**config.mk**
```make
export PLATFORM = asap7
export DESIGN_NAME = pipe_hazard_ctrl
export DESIGN_NICKNAME = d
export VERILOG_FILES = /design/src/rtl/pipe_ctrl_pkg.sv /design/src/rtl/pipe_hazard_ctrl_load_use.sv /design/src/rtl/pipe_hazard_ctrl.sv
export SDC_FILE = /design/constraint.sdc
export NUM_CORES = 1
export LEC_CHECK = 0
export BUFFER_PORTS_ARGS = -buffer_cell BUFx4_ASAP7_75t_R
export CORE_MARGIN = 0.5
export CORE_UTILIZATION = 49
export CORNER = WC
export DETAILED_ROUTE_END_ITERATION = 16
export PLACE_DENSITY = 0.77
export SLEW_MARGIN = 20
export SYNTH_ARGS = -nofsm -noshare
export SYNTH_HDL_FRONTEND = slang
export SYNTH_HIERARCHICAL = 1
export SYNTH_MINIMUM_KEEP_SIZE = 0
export SYNTH_SLANG_ARGS = --single-unit
```
**constraint.sdc**
```tcl
# times in ps, capacitances in fF
create_clock -name clk -period 660 [get_ports clk]
set_input_delay 198 -clock clk [delete_from_list [all_inputs] [get_ports clk]]
set_output_delay 198 -clock clk [all_outputs]
set_load 10 [all_outputs]
```
**src/rtl/pipe_ctrl_pkg.sv**
```systemverilog
// Shared types and constants for the pipeline hazard controller.
// State ST_IRQ is only reachable when PIPE_CTRL_IRQ_EN is defined.
package pipe_ctrl_pkg;

  typedef enum logic [1:0] {
    ST_RUN     = 2'd0,
    ST_MEMWAIT = 2'd1,
    ST_IRQ     = 2'd2
  } state_e;

  localparam logic [4:0] REG_ZERO = 5'd0;

endpackage

```
**src/rtl/pipe_hazard_ctrl_load_use.sv**
```systemverilog
// Load-use comparator: flags an ID-stage source that needs the value a load in EX
// has not produced yet. Writes to r0 are discarded, so they never create a hazard.
module load_use_detect
  import pipe_ctrl_pkg::*;
(
  input  logic [4:0] id_rs,
  input  logic [4:0] id_rt,
  input  logic       id_uses_rt,
  input  logic       ex_memrd,
  input  logic [4:0] ex_rt,
  output logic       hazard
);

  logic rs_match_s;
  logic rt_match_s;

  assign rs_match_s = (ex_rt == id_rs);
  assign rt_match_s = id_uses_rt & (ex_rt == id_rt);
  assign hazard     = ex_memrd & (ex_rt != REG_ZERO) & (rs_match_s | rt_match_s);

endmodule

```
**src/rtl/pipe_hazard_ctrl.sv**
```systemverilog
// Stage enable/flush sequencer for the 5-stage pipeline, with data-memory wait timeout
// and a saturating stall counter. Optional interrupt entry is built with PIPE_CTRL_IRQ_EN.
module pipe_hazard_ctrl
  import pipe_ctrl_pkg::*;
#(
  parameter int MEM_TIMEOUT = 64,
  parameter int CNT_W       = 32
) (
  input  logic             clk,
  input  logic             rst,
  input  logic [4:0]       id_rs,
  input  logic [4:0]       id_rt,
  input  logic             id_uses_rt,
  input  logic             id_jump,
  input  logic             ex_memrd,
  input  logic [4:0]       ex_rt,
  input  logic             ex_branch_taken,
  input  logic             mem_req,
  input  logic             mem_ready,
  output logic             pc_we,
  output logic             ifid_we,
  output logic             ifid_flush,
  output logic             idex_flush,
  output logic             exmem_we,
  output logic             mem_err,
  output logic [CNT_W-1:0] stall_cnt
`ifdef PIPE_CTRL_IRQ_EN
  ,
  input  logic             irq,
  output logic             irq_ack,
  output logic             pc_sel_exc
`endif
);

  localparam int                WAIT_W    = (MEM_TIMEOUT > 2) ? $clog2(MEM_TIMEOUT) : 1;
  localparam logic [WAIT_W-1:0] WAIT_LAST = WAIT_W'(MEM_TIMEOUT - 1);
  localparam logic [CNT_W-1:0]  CNT_MAX   = {CNT_W{1'b1}};

  state_e             state_r;
  state_e             state_nxt_s;
  logic [WAIT_W-1:0]  wait_cnt_r;
  logic [WAIT_W-1:0]  wait_nxt_s;
  logic               mem_err_r;
  logic               timeout_s;
  logic [CNT_W-1:0]   stall_cnt_r;
  logic               hazard_s;

  load_use_detect u_load_use (
    .id_rs      (id_rs),
    .id_rt      (id_rt),
    .id_uses_rt (id_uses_rt),
    .ex_memrd   (ex_memrd),
    .ex_rt      (ex_rt),
    .hazard     (hazard_s)
  );

  // Stage controls and next-state decode from current state and pipeline inputs
  always_comb begin
    pc_we       = 1'b1;
    ifid_we     = 1'b1;
    exmem_we    = 1'b1;
    ifid_flush  = 1'b0;
    idex_flush  = 1'b0;
    state_nxt_s = state_r;
    wait_nxt_s  = wait_cnt_r;
    timeout_s   = 1'b0;
`ifdef PIPE_CTRL_IRQ_EN
    irq_ack     = 1'b0;
    pc_sel_exc  = 1'b0;
`endif
    if (rst) begin
      pc_we       = 1'b0;
      ifid_we     = 1'b0;
      exmem_we    = 1'b0;
      ifid_flush  = 1'b1;
      idex_flush  = 1'b1;
      state_nxt_s = ST_RUN;
      wait_nxt_s  = {WAIT_W{1'b0}};
    end else begin
      case (state_r)
        ST_MEMWAIT: begin
          // Dropped request counts as completion; timeout releases the pipeline too
          if (!mem_req || mem_ready) begin
            state_nxt_s = ST_RUN;
            wait_nxt_s  = {WAIT_W{1'b0}};
          end else if (wait_cnt_r == WAIT_LAST) begin
            state_nxt_s = ST_RUN;
            wait_nxt_s  = {WAIT_W{1'b0}};
            timeout_s   = 1'b1;
          end else begin
            pc_we      = 1'b0;
            ifid_we    = 1'b0;
            exmem_we   = 1'b0;
            wait_nxt_s = wait_cnt_r + WAIT_W'(1);
          end
        end
        ST_RUN, ST_IRQ: begin
`ifdef PIPE_CTRL_IRQ_EN
          if ((state_r == ST_IRQ) && irq) begin
            state_nxt_s = ST_IRQ;
          end else begin
            state_nxt_s = ST_RUN;
          end
`else
          state_nxt_s = ST_RUN;
`endif
          wait_nxt_s = {WAIT_W{1'b0}};
          if (mem_req && !mem_ready) begin
            pc_we       = 1'b0;
            ifid_we     = 1'b0;
            exmem_we    = 1'b0;
            state_nxt_s = ST_MEMWAIT;
          end else if (ex_branch_taken) begin
            ifid_flush = 1'b1;
            idex_flush = 1'b1;
`ifdef PIPE_CTRL_IRQ_EN
          end else if (irq && (state_r == ST_RUN)) begin
            ifid_flush  = 1'b1;
            idex_flush  = 1'b1;
            pc_sel_exc  = 1'b1;
            irq_ack     = 1'b1;
            state_nxt_s = ST_IRQ;
`endif
          end else if (hazard_s) begin
            pc_we      = 1'b0;
            ifid_we    = 1'b0;
            idex_flush = 1'b1;
          end else if (id_jump) begin
            ifid_flush = 1'b1;
          end else begin
            ifid_flush = 1'b0;
          end
        end
        default: begin
          state_nxt_s = ST_RUN;
          wait_nxt_s  = {WAIT_W{1'b0}};
        end
      endcase
    end
  end

  // State, wait counter, sticky timeout flag and saturating stall counter
  always_ff @(posedge clk or posedge rst) begin
    if (rst) begin
      state_r     <= ST_RUN;
      wait_cnt_r  <= {WAIT_W{1'b0}};
      mem_err_r   <= 1'b0;
      stall_cnt_r <= {CNT_W{1'b0}};
    end else begin
      state_r    <= state_nxt_s;
      wait_cnt_r <= wait_nxt_s;
      if (timeout_s) begin
        mem_err_r <= 1'b1;
      end else begin
        mem_err_r <= mem_err_r;
      end
      if (!pc_we && (stall_cnt_r != CNT_MAX)) begin
        stall_cnt_r <= stall_cnt_r + CNT_W'(1);
      end else begin
        stall_cnt_r <= stall_cnt_r;
      end
    end
  end

  assign mem_err   = mem_err_r;
  assign stall_cnt = stall_cnt_r;

endmodule

```
==> results of run 1 <==
through the flow:
| stage | instances | hold slack, ps | util [%] | setup TNS [ps] |
|---|---|---|---|---|
| finish | 393 | 82.25 | 68.55 | -162.5 |
| global route | 393 | 84.92 | 68.55 | -192.6 |
| CTS | 393 | 82.05 | 68.22 | -158.5 |
| detailed placement | 385 | 81.23 | 65.15 | -1830 |
| global placement | 385 | 82.46 | 65.15 | -1748 |
| floorplan | 261 | 77.72 | - | -125.9 |
synthesized netlist by cell type:
library cell / count
OR4x2: 6
OA211x2: 3
NAND2x1: 4
NOR2x1: 8
TIEHIx1: 1
AND3x1: 10
DFFASRHQNx1: 40
XNOR2x2: 10
OA21x2: 2
AND4x1: 2
XOR2x2: 1
BUFx2: 1
AO21x1: 5
OR2x2: 5
XNOR2x1: 22
AND2x4: 2
OR2x4: 1
OR5x1: 3
BUFx6f: 6
OR4x1: 10
AO32x1: 1
AOI21x1: 3
AND2x2: 5
OR3x1: 15
AND5x1: 2
INVx1: 43
OR5x2: 4
OAI21x1: 5
AOI22x1: 2
logic make-up (layout without fill, tap and decap cells):
| family | Yosys count | after routing | synth area share, % |
|---|---|---|---|
| xor gates and xnor gates | 33 | 33 | 16.74 |
| other | 1 | 40 | 0.1304 |
| buffers and inverters | 50 | 122 | 8.435 |
| AOI/OAI and AO/OA | 21 | 21 | 6.957 |
| and+or+nand+nor | 77 | 77 | 22.52 |
| DFF | 40 | 40 | 45.22 |
placed cells by master (no fill, tap or decap), types with 10 or more instances in the layout:
cell and count:
XNOR2x1 22, OR4x1 10, BUFx2 14, AND3x1 10, INVx1 41, BUFx4 42
XNOR2x2 10, DFFASRHQNx1 40, OR3x1 15, TIEHIx1 40
flip-flops by register name (all words and copies together) (netlist names):
name and flops:
wait_cnt_r 6, mem_err 1, stall_cnt 32, state_r 1
metal layers:
metal  routed length (microns)  part of all wire [%]  track usage (%)  vias up
M1                           -                     -                -      875
M2                         211                    37            19.03     1271
M3                         282                    49            16.83      154
M4                          56                   9.8            3.314       31
M5                          21                   3.7            2.860        0
M6                           0                     0                0        0
M7                           0                     0                0        -
worst reg2reg max path: stages (launching register included):
cell and delay [ps]:
DFFASRHQNx1 125, OR5x1 98, OR3x1 62, AO21x2 53, BUFx2 33, BUFx3 29, OAI21x1 30, BUFx6f 46
BUFx2 32, OR3x1 33, XNOR2x1 34
report_power, final:
| part | internal, mW | switching [mW] |
|---|---|---|
| registers | 0.0514 | 0.00765 |
| logic | 0.0284 | 0.0424 |
| clock network | 0.0140 | 0.0172 |
| total | 0.0938 | 0.0673 |
how the worst max path moves through the flow:
stage                      end  slack [ps]  depth (start not counted)
floorplan                pc_we         -65                          7
global placement    ifid_flush         -86                         10
detailed placement  ifid_flush         -88                         10
CTS                 ifid_flush         -50                         10
global route        ifid_flush         -56                         10
finish              ifid_flush         -49                         10
timing repair:
action	4_1_cts	5_1_grt
setup buffers	1	0
setup endpoints to repair	4	11
pin swaps	17	7
cloned	0	0
hold buffers	0	0
gates resized for setup	34	5
area by class of cell:
cell class,count,area (sq um),area share [%]
tap,60,1.750,3.839
clock buffer,7,0.7144,1.567
inverter,43,1.954,4.287
sequential,40,15.16,33.27
multi-input combinational,131,15.69,34.42
timing repair buffer,72,8.558,18.78
tie,40,1.750,3.839
==> reports/qor.yml, run 1 <==
violations: "negative setup slack"
r2r-start: "wait_cnt_r[0]"
r2r-end: "stall_cnt[25]"
crit_top_cell: "AND3x1"
fin_crit_sh_pct: 107.4
path_buf_inv: 3
setup_violations: 4
cpPeakStageDelay_ps: 45
die_h_microns: 9.272
min_path_cells: 1
crit_required_ps: 462
cts_sinks: 40
cts.root.buffer_cell: "BUFx2"
max_slew_margin_pct: 37.27
p_total_mw: 0.1617
rrSetupSlack_ps: 62
synth.top_cell.area_share_pct: 45.22
coreArea_sq_um: 66.48
cts-buffers-inserted: 5
grt_pass1_wl_microns: 961
wire_per_inst_microns: 1.453
skew_ps: 9.791
initial_utilization_pct: 50.44
totalWireLength_microns: 571
via_per_inst: 5.931
path_cells: "BUFx6f, XNOR2x1, AND4x1, AND3x1, OA211x2, INVx1, AO21x1, AND3x1, OR2x6, BUFx12f"
hold_path_end: "mem_err"
dp_hpwl_microns: 441.7
rr_worst_depth: 10
clk_latency_ps: 81
max_freq_ghz: 1.411
synth_area_leader_cell: "DFFASRHQNx1"
power.density_nw_per_um2: 3547
finalCriticalPeriod_ps: 708.9
port_buffers: 60
min_from: "mem_err"
fp-row-count: 30
diodes: 0
htreeDepth: 2
avgSynthCellArea_sq_um: 0.1511
syn_area_sq_um: 33.53
crit_path_end_kind: "output port"
path_clk_slew_ps: 52
pre_cts_slack_ps: -87.68
ios: 61
finalHoldViolations: 0
synth_cells: 222
cp_max_fo: 3
ir_worst_vdd_mv: 1.296
grt_max_degree: 31
worst-setup-path-type: "input port to output port"
clockBufferDepth: 2
tightest_slew_ps: 200.7
ys_warn_count: 33
finalWeightedCongestion: 0.5241
fin_ws_ps: -48.93
fillers: 346
synthDistinctLibCells: 29
yosysSeqAreaShare_pct: 45.22
synthToLayoutAreaGrowth_pct: 35.91
rsz0062_at_grt: "true"
antenna_left: 0
startpoint: "ex_rt[1]"
min_path_type: "flop to flop"
grt_usage_pct: 8.537
arrival_ps: 511
fin_area_sq_um: 45.58
slew_violations: 0
gr-total-overflow: 0
cts_tree: "built"
drive_above_1_share_pct: 36.34
drc: 0
first_pass_iters: 2
grt_pass1_vias: 2237
p_leak_nw: 547.0
dieArea_sq_um: 85.97
die_w_microns: 9.272
startpoint_type: "input port"
status: "complete, but fails checks"
slowest_stage: "AND4x1"
finish.net_count: 356
first_iter_violations: 23
vias: 2331
ys_seq_elements: 40
drv_cap: 0
placed_area_sq_um: 43.32
cp_top_family: "simple AND/OR/NAND/NOR gates"
synth_area_leaders: "DFFASRHQNx1, XNOR2x1, INVx1"
No activity file was read; power rests on OpenSTA's default activity.
==> inputs of run 2 (changes only) <==
==> config.mk (replaced) <==
export PLATFORM = asap7
export DESIGN_NAME = pipe_hazard_ctrl
export DESIGN_NICKNAME = d
export VERILOG_FILES = /design/src/rtl/pipe_ctrl_pkg.sv /design/src/rtl/pipe_hazard_ctrl_load_use.sv /design/src/rtl/pipe_hazard_ctrl.sv
export SDC_FILE = /design/constraint.sdc
export NUM_CORES = 1
export LEC_CHECK = 0
export ABC_AREA = 1
export CORE_MARGIN = 0.5
export CORE_UTILIZATION = 55
export CORNER = WC
export DETAILED_ROUTE_END_ITERATION = 16
export DONT_BUFFER_PORTS = 1
export PLACE_DENSITY = 0.76
export SLEW_MARGIN = 20
export SYNTH_ARGS = -nofsm -noshare
export SYNTH_HDL_FRONTEND = slang
export SYNTH_SLANG_ARGS = --single-unit
==> run 2 against run 1 <==
Effect of this change: the run now ends clean; largest cell class unchanged; global-route usage grew 1.1 points; die area grew 17%; clock skew grew 1.3 ps; first-iteration DRC count grew 35%; critical path type unchanged; cell count grew 16%; via count grew 25%; final area grew 9.6%.
==> reports/qor.yml, run 2 <==
status: "complete, no violations"  # was complete, but fails checks
totalWireLength_microns: 757  # was 571 microns
slowest_stage: "AO21x2"  # was AND4x1
holdWs_ps: 84.78  # was 82.25 ps
path_cells: "INVx1, NOR2x1, NOR2x1, NAND2x1, NOR3x1, OAI21x1, AO21x1, AO21x2"  # was BUFx6f, XNOR2x1, AND4x1, AND3x1, OA211x2, INVx1, AO21x1, AND3x1, OR2x6, BUFx12f
skew_ps: 11.06  # was 9.791 ps
ys_seq_elements: 40  # unchanged
gr-total-overflow: 0  # unchanged
synthDistinctLibCells: 30  # was 29
final_common_cell: "OAI21x1"  # was BUFx4
largest_reg_flops: 32  # unchanged
port_buffers: 0  # was 60
max_freq_ghz: 1.543  # was 1.411 GHz
multiInputGateArea_sq_um: 25.63  # was 15.69 sq um
cp_top_family: "compound AO/OA/AOI/OAI gates"  # was simple AND/OR/NAND/NOR gates
cts_tree: "built"  # unchanged
initial_utilization_pct: 56.12  # was 50.44%
finish.net_count: 413  # was 356
drive_above_1_share_pct: 22.56  # was 36.34%
diodes: 0  # unchanged
ys_warn_count: 1  # was 33
cpPeakStageDelay_ps: 62  # was 45 ps
grt_usage_pct: 9.650  # was 8.537%
synthMostInstantiatedCell: "OAI21x1"  # was INVx1
wire_per_inst_microns: 1.660  # was 1.453 microns
finalCriticalPeriod_ps: 647.9  # was 708.9 ps
fp-row-count: 33  # was 30
drv_cap: 0  # unchanged
cts.root.buffer_cell: "BUFx2"  # unchanged
synth_area_leader_cell: "DFFASRHQNx1"  # unchanged
grt_max_degree: 33  # was 31
first_pass_iters: 4  # was 2
clk_latency_ps: 83  # was 81 ps
synth_area_leaders: "DFFASRHQNx1, OAI21x1, XOR2x2"  # was DFFASRHQNx1, XNOR2x1, INVx1
synthToLayoutAreaGrowth_pct: 11.42  # was 35.91%
rr_worst_depth: 10  # unchanged
place_inst: 437  # was 385
dieArea_sq_um: 100.5  # was 85.97 sq um
finalHoldViolations: 0  # unchanged
yosys-top-cells-count: "OAI21x1, INVx1, DFFASRHQNx1, NAND2x1, NOR2x1"  # was INVx1, DFFASRHQNx1, XNOR2x1, OR3x1
fin_cells: 456  # was 393
regArea_sq_um: 15.16  # unchanged
startpoint_type: "input port"  # unchanged
ios: 61  # unchanged
avgSynthCellArea_sq_um: 0.1354  # was 0.1511 sq um
p_leak_nw: 524.6  # was 547.0 nW
die_h_microns: 10.03  # was 9.272 microns
setup_violations: 0  # was 4
die_w_microns: 10.03  # was 9.272 microns
fillers: 424  # was 346
syn_area_sq_um: 44.82  # was 33.53 sq um
finalWeightedCongestion: 0.5469  # was 0.5241
ctsHoldBuffers: 0  # unchanged
cp_max_fo: 3  # unchanged
slew_violations: 0  # unchanged
htreeDepth: 2  # unchanged
startpoint: "id_rt[1]"  # was ex_rt[1]
path_buf_inv: 1  # was 3
rsz0062_at_grt: "true"  # unchanged
worst-setup-path-type: "input port to output port"  # unchanged
grt_pass1_wl_microns: 1255  # was 961 microns
power.density_nw_per_um2: 2249  # was 3547 nW/um^2
fin_crit_sh_pct: 98.17  # was 107.4%
tightest_slew_ps: 228.0  # was 200.7 ps
crit_path_end_kind: "output port"  # unchanged
r2r-start: "wait_cnt_r[0]"  # unchanged
via_per_inst: 6.397  # was 5.931
crit_top_cell: "NOR2x1"  # was AND3x1
antenna_left: 0  # unchanged
vias: 2917  # was 2331
path_clk_slew_ps: 57  # was 52 ps
synth-async-reset-ratio_pct: 100.0  # unchanged
mostFrequentLayoutCells: "OAI21x1, INVx1, DFFASRHQNx1, TIEHIx1, NAND2x1"  # was BUFx4, INVx1, DFFASRHQNx1, TIEHIx1, XNOR2x1
drc: 0  # unchanged
clockBufferDepth: 2  # unchanged
grt_pass1_vias: 2855  # was 2237
synth_top_flop_cell: "DFFASRHQNx1"  # unchanged
ir_worst_vdd_mv: 0.7400  # was 1.296 mV
yosysSeqAreaShare_pct: 33.83  # was 45.22%
cts_sinks: 40  # unchanged
arrival_ps: 450  # was 511 ps
crit_required_ps: 462  # about the same
dp_hpwl_microns: 561.1  # was 441.7 microns
first_iter_violations: 31  # was 23
min_path_type: "input port to async pin"  # was flop to flop
cp.depth: 8  # was 10
cts-buffers-inserted: 5  # unchanged
synth_cells: 331  # was 222
coreArea_sq_um: 79.87  # was 66.48 sq um
synth.top_cell.area_share_pct: 33.83  # was 45.22%
max_slew_margin_pct: 28.75  # was 37.27%
==> run 2: changes by cell type in the layout (fill, tap and decap cells not counted), moves of 13 or more <==
cell / before / now
OAI21x1: 5 / 82
NAND2x1: 4 / 29
OR3x1: 15 / 2
XOR2x2: 1 / 22
BUFx4: 42 / 1
XNOR2x1: 22 / 0
NOR2x1: 8 / 26
==> run 2: cell families (layout without fill, tap and decap cells) <==
logic type | after synthesis | after routing | synth area share (%)
AOI/OAI and AO/OA | 96 | 96 | 24.63
and+or+nand+nor | 102 | 102 | 23.91
DFF | 40 | 40 | 33.83
xor gates and xnor gates | 24 | 24 | 8.588
buffers and inverters | 68 | 88 | 8.946
other | 1 | 40 | 0.09759
==> run 2: layout make-up <==
| type | instances | area share, % |
|---|---|---|
| clock buffers | 5 | 0.7299 |
| clock inverters | 2 | 0.2920 |
| inverters | 56 | 5.372 |
| multi-input cells | 222 | 51.33 |
| flip-flops and latches | 40 | 30.36 |
| well taps | 66 | 3.854 |
| tie cells | 40 | 3.504 |
| repair buffers | 25 | 4.555 |
==> run 2: power by group <==
group          internal [mW]  total, mW  switching, mW
sequential            0.0376     0.0415        0.00376
combinational         0.0132     0.0453         0.0317
clock                0.00715     0.0255         0.0184
total                 0.0579      0.112         0.0539
==> run 2: metrics by stage <==
step | utilization, % | cell area (sq um) | TNS [ps] | worst slack [ps] | power [mW]
finish | 62.52 | 49.94 | 0 | 12.09 | 0.1123
global route | 62.52 | 49.94 | -7.791 | -4.799 | 0.1170
CTS | 61.06 | 48.77 | 0 | 7.128 | 0.1123
detailed placement | 60.42 | 48.26 | 0 | 12.77 | 0.08697
global placement | 60.42 | 48.26 | 0 | 17.43 | 0.08649
floorplan | - | 47.02 | -15.06 | -15.06 | 0.08588
==> run 2: metal layers <==
layer / wire, microns / global-route usage (%) / part of all wire (%)
M2: 261 / 20.42 / 34
M3: 397 / 20.68 / 52
M4: 73 / 3.519 / 9.6
M5: 24 / 2.335 / 3.2
M6: 0 / 0 / 0
M7: 0 / 0 / 0
==> run 2: final timing paths <==
check                                     end  slack (ps)
worst min register to register  wait_cnt_r[4]         101
min in group clk                wait_cnt_r[4]         101
worst max register to register   stall_cnt[0]         123
worst max-delay path               ifid_flush          12
worst min-delay path            wait_cnt_r[5]          85
max in group asynchronous       stall_cnt[18]         412
==> run 2: repair_timing <==
action / in CTS / in global routing
setup buffers: 0 / 9
hold endpoints to repair: 0 / 0
gates resized for setup: 0 / 2
endpoints found under the setup margin: 0 / 2
==> run 2: worst register-to-register path, stage by stage, from the launching register on <==
cell	delay [ps]
DFFASRHQNx1	123
NOR2x2	32
NAND3x2	27
NOR3x1	28
INVx1	22
AND2x2	37
AOI21x1	24
BUFx10	51
BUFx2	97
NOR3x1	46
NOR2x1	21
==> inputs of run 3 (changes only) <==
--- a/config.mk
+++ b/config.mk
@@ -5,7 +5,6 @@
 export SDC_FILE = /design/constraint.sdc
 export NUM_CORES = 1
 export LEC_CHECK = 0
-export ABC_AREA = 1
 export CORE_MARGIN = 0.5
 export CORE_UTILIZATION = 55
 export CORNER = WC
==> run 3 against run 2 <==
Effect of this change: the flow now finishes with violations (negative setup slack); wire length fell by 14%; utilization is 1.8 points higher; critical endpoint is now pc_we; combinational power increased by 86%; power grew 68%; worst hold slack lost 3.2 ps; register-to-register slack worse by 95 ps; highest routed layer unchanged; flip-flop and latch count stayed put; die area down 16%.
==> reports/qor.yml, run 3 <==
status: "complete, but fails checks"  # was complete, no violations
violations: "negative setup slack"
max_slew_margin_pct: 42.36  # was 28.75%
synthMostInstantiatedCell: "INVx1"  # was OAI21x1
ir_worst_vdd_mv: 1.293  # was 0.7400 mV
holdWs_ps: 81.62  # was 84.78 ps
rsz0062_at_grt: "true"  # unchanged
wire_per_inst_microns: 1.730  # was 1.660 microns
slew_violations: 0  # unchanged
synthDistinctLibCells: 32  # was 30
syn_area_sq_um: 36.82  # was 44.82 sq um
m2_length_microns: 222  # was 261 microns
setup_violations: 3  # was 0
dp_hpwl_microns: 461.2  # was 561.1 microns
synth_area_leaders: "DFFASRHQNx1, OA211x2, XNOR2x1"  # was DFFASRHQNx1, OAI21x1, XOR2x2
p_leak_nw: 435.5  # was 524.6 nW
slowest_stage: "DFFASRHQNx1"  # was AO21x2
crit_path_end_kind: "output port"  # unchanged
synth-async-reset-ratio_pct: 100.0  # unchanged
fin_util_pct: 64.29  # was 62.52%
rr_worst_depth: 6  # was 10
cpPeakStageDelay_ps: 106  # was 62 ps
htreeDepth: 2  # unchanged
dieArea_sq_um: 84.29  # was 100.5 sq um
yosysSeqAreaShare_pct: 41.19  # was 33.83%
routed-wl-m4_microns: 87  # was 73 microns
r2r-start: "stall_cnt[4]"  # was wait_cnt_r[0]
finalCriticalPeriod_ps: 682.1  # was 647.9 ps
avgSynthCellArea_sq_um: 0.1438  # was 0.1354 sq um
r2r-end: "stall_cnt[22]"  # was stall_cnt[0]
final_common_cell: "INVx1"  # was OAI21x1
initial_utilization_pct: 56.11  # was 56.12%
cts_tree: "built"  # unchanged
synth_cells: 256  # was 331
crit_top_cell: "OA211x2"  # was NOR2x1
coreArea_sq_um: 65.61  # was 79.87 sq um
vias: 2565  # was 2917
grt_pass1_vias: 2342  # was 2855
cts-buffers-inserted: 5  # unchanged
startpoint_type: "flop"  # was input port
via_per_inst: 6.786  # was 6.397
hold_path_end: "mem_err"
ctsHoldBuffers: 0  # unchanged
fin_crit_sh_pct: 103.4  # was 98.17%
finalWeightedCongestion: 0.5500  # was 0.5469
die_w_microns: 9.181  # was 10.03 microns
totalWireLength_microns: 654  # was 757 microns
fin_ws_ps: -22.13  # was 12.09 ps
ys_seq_elements: 40  # unchanged
path_cells: "OR5x1, OA211x2, OA21x2, OA211x2, NOR2x2, BUFx6f"  # was INVx1, NOR2x1, NOR2x1, NAND2x1, NOR3x1, OAI21x1, AO21x1, AO21x2
power.density_nw_per_um2: 4461  # was 2249 nW/um^2
cp_max_fo: 2  # was 3
synth.top_cell.area_share_pct: 41.19  # was 33.83%
path_clk_slew_ps: 58  # was 57 ps
mostFrequentLayoutCells: "INVx1, DFFASRHQNx1, TIEHIx1, OA211x2, BUFx2"  # was OAI21x1, INVx1, DFFASRHQNx1, TIEHIx1, NAND2x1
crit_required_ps: 462  # about the same
diodes: 0  # unchanged
tightest_slew_ps: 184.5  # was 228.0 ps
cts.root.buffer_cell: "BUFx2"  # unchanged
finish.net_count: 340  # was 413
first_pass_iters: 4  # unchanged
max_freq_ghz: 1.466  # was 1.543 GHz
finalHoldViolations: 0  # unchanged
drc: 0  # unchanged
rrSetupSlack_ps: 28  # was 123 ps
grt_usage_pct: 9.577  # was 9.650%
ios: 61  # unchanged
min_path_type: "flop to flop"  # was input port to async pin
antenna_left: 0  # unchanged
synth_top_flop_cell: "DFFASRHQNx1"  # unchanged
skew_ps: 9.890  # was 11.06 ps
clk_latency_ps: 81  # was 83 ps
clockBufferDepth: 2  # unchanged
die_h_microns: 9.181  # was 10.03 microns
dr_wl_m3_microns: 325  # was 397 microns
first_iter_violations: 72  # was 31
arrival_ps: 484  # was 450 ps
fp-row-count: 30  # was 33
synth_area_leader_cell: "DFFASRHQNx1"  # unchanged
min_from: "mem_err"
worst-setup-path-type: "flop to output port"  # was input port to output port
largest_reg_flops: 32  # unchanged
drv_cap: 0  # unchanged
grt_pass1_wl_microns: 1052  # was 1255 microns
pre_cts_slack_ps: 15.88  # was 12.77 ps
ys_warn_count: 1  # unchanged
grt_max_degree: 33  # unchanged
synthToLayoutAreaGrowth_pct: 14.57  # was 11.42%
drive_above_1_share_pct: 33.33  # was 22.56%
yosys-top-cells-count: "INVx1, DFFASRHQNx1, OA211x2, XNOR2x1, XNOR2x2"  # was OAI21x1, INVx1, DFFASRHQNx1, NAND2x1, NOR2x1
port_buffers: 0  # unchanged
gr-total-overflow: 0  # unchanged
cts_sinks: 40  # unchanged
min_path_cells: 1
==> run 3: changes by cell type in the layout (fill, tap and decap cells not counted), moves of 11 or more <==
cell,delta
XNOR2x1,+18
XOR2x2,-21
XNOR2x2,+14
INVx1,+12
OAI21x1,-75
OA211x2,+31
NOR2x1,-12
INVx2,-11
NAND2x1,-26
==> run 3: critical path, delay by kind of cell, from the launching register on <==
kind / cells / cell delay (ps)
buffers and inverters: 1 / 38
AO/OA/AOI/OAI: 3 / 150
AND/OR/NAND/NOR: 2 / 108
flip-flops: 1 / 106
==> run 3: stage by stage <==
stage | power [mW] | setup TNS [ps] | std cells | instance area [sq um]
detailed placement | 0.1591 | 0 | 364 | 41.01
global placement | 0.1582 | 0 | 364 | 41.01
CTS | 0.1887 | -44.12 | 376 | 42.02
floorplan | 0.1495 | -33.98 | 295 | 38.65
finish | 0.1882 | -57.05 | 378 | 42.18
global route | 0.1937 | -102.4 | 378 | 42.18
==> run 3: worst max path at each step <==
stage               cells after the start         end          start
finish                                  6       pc_we  wait_cnt_r[4]
global route                            6     ifid_we  wait_cnt_r[4]
CTS                                     6       pc_we  wait_cnt_r[2]
detailed placement                      7  idex_flush       id_rt[1]
global placement                        7  idex_flush       id_rt[0]
floorplan                               7       pc_we       id_rt[1]
==> run 3: final cells by class <==
cell class              count  area (sq um)
multi-input cells         151         18.27
repair buffers             24         2.114
clock inverters             1       0.07290
inverters                  55         2.420
fillers                   337         23.43
tie cells                  40         1.750
flip-flops and latches     40         15.16
well taps                  60         1.750
clock buffers               7        0.6415
==> run 3: kinds of logic after synthesis <==
logic type      after synthesis  synth area share (%)
buf+inv                      65                 9.505
other cells                   1                0.1188
compound gates               52                 16.71
simple gates                 63                 16.51
xor+xnor                     35                 15.96
flops                        40                 41.19
==> run 3: timing repair <==
action                     in CTS  in global routing
setup endpoints to repair       3                 11
pin swaps                       1                  1
cloned                          0                  1
gates resized for setup         0                  0
setup buffers                   4                  1
==> run 3: power breakdown <==
group / total, mW / leakage (nW) / internal [mW] / switching, mW
registers: 0.0728 / 103 / 0.0621 / 0.0106
clock network: 0.0310 / 11.0 / 0.0127 / 0.0183
logic: 0.0844 / 321 / 0.0242 / 0.0599
==> run 3: metal layers <==
metal | GRT usage, % | up-vias | part of all wire (%)
M2 | 21.39 | 1417 | 34
M1 | - | 911 | -
M4 | 3.743 | 30 | 13
M3 | 18.91 | 207 | 50
M7 | 0 | - | 0
M6 | 0 | 0 | 0
M5 | 2.853 | 0 | 2.8
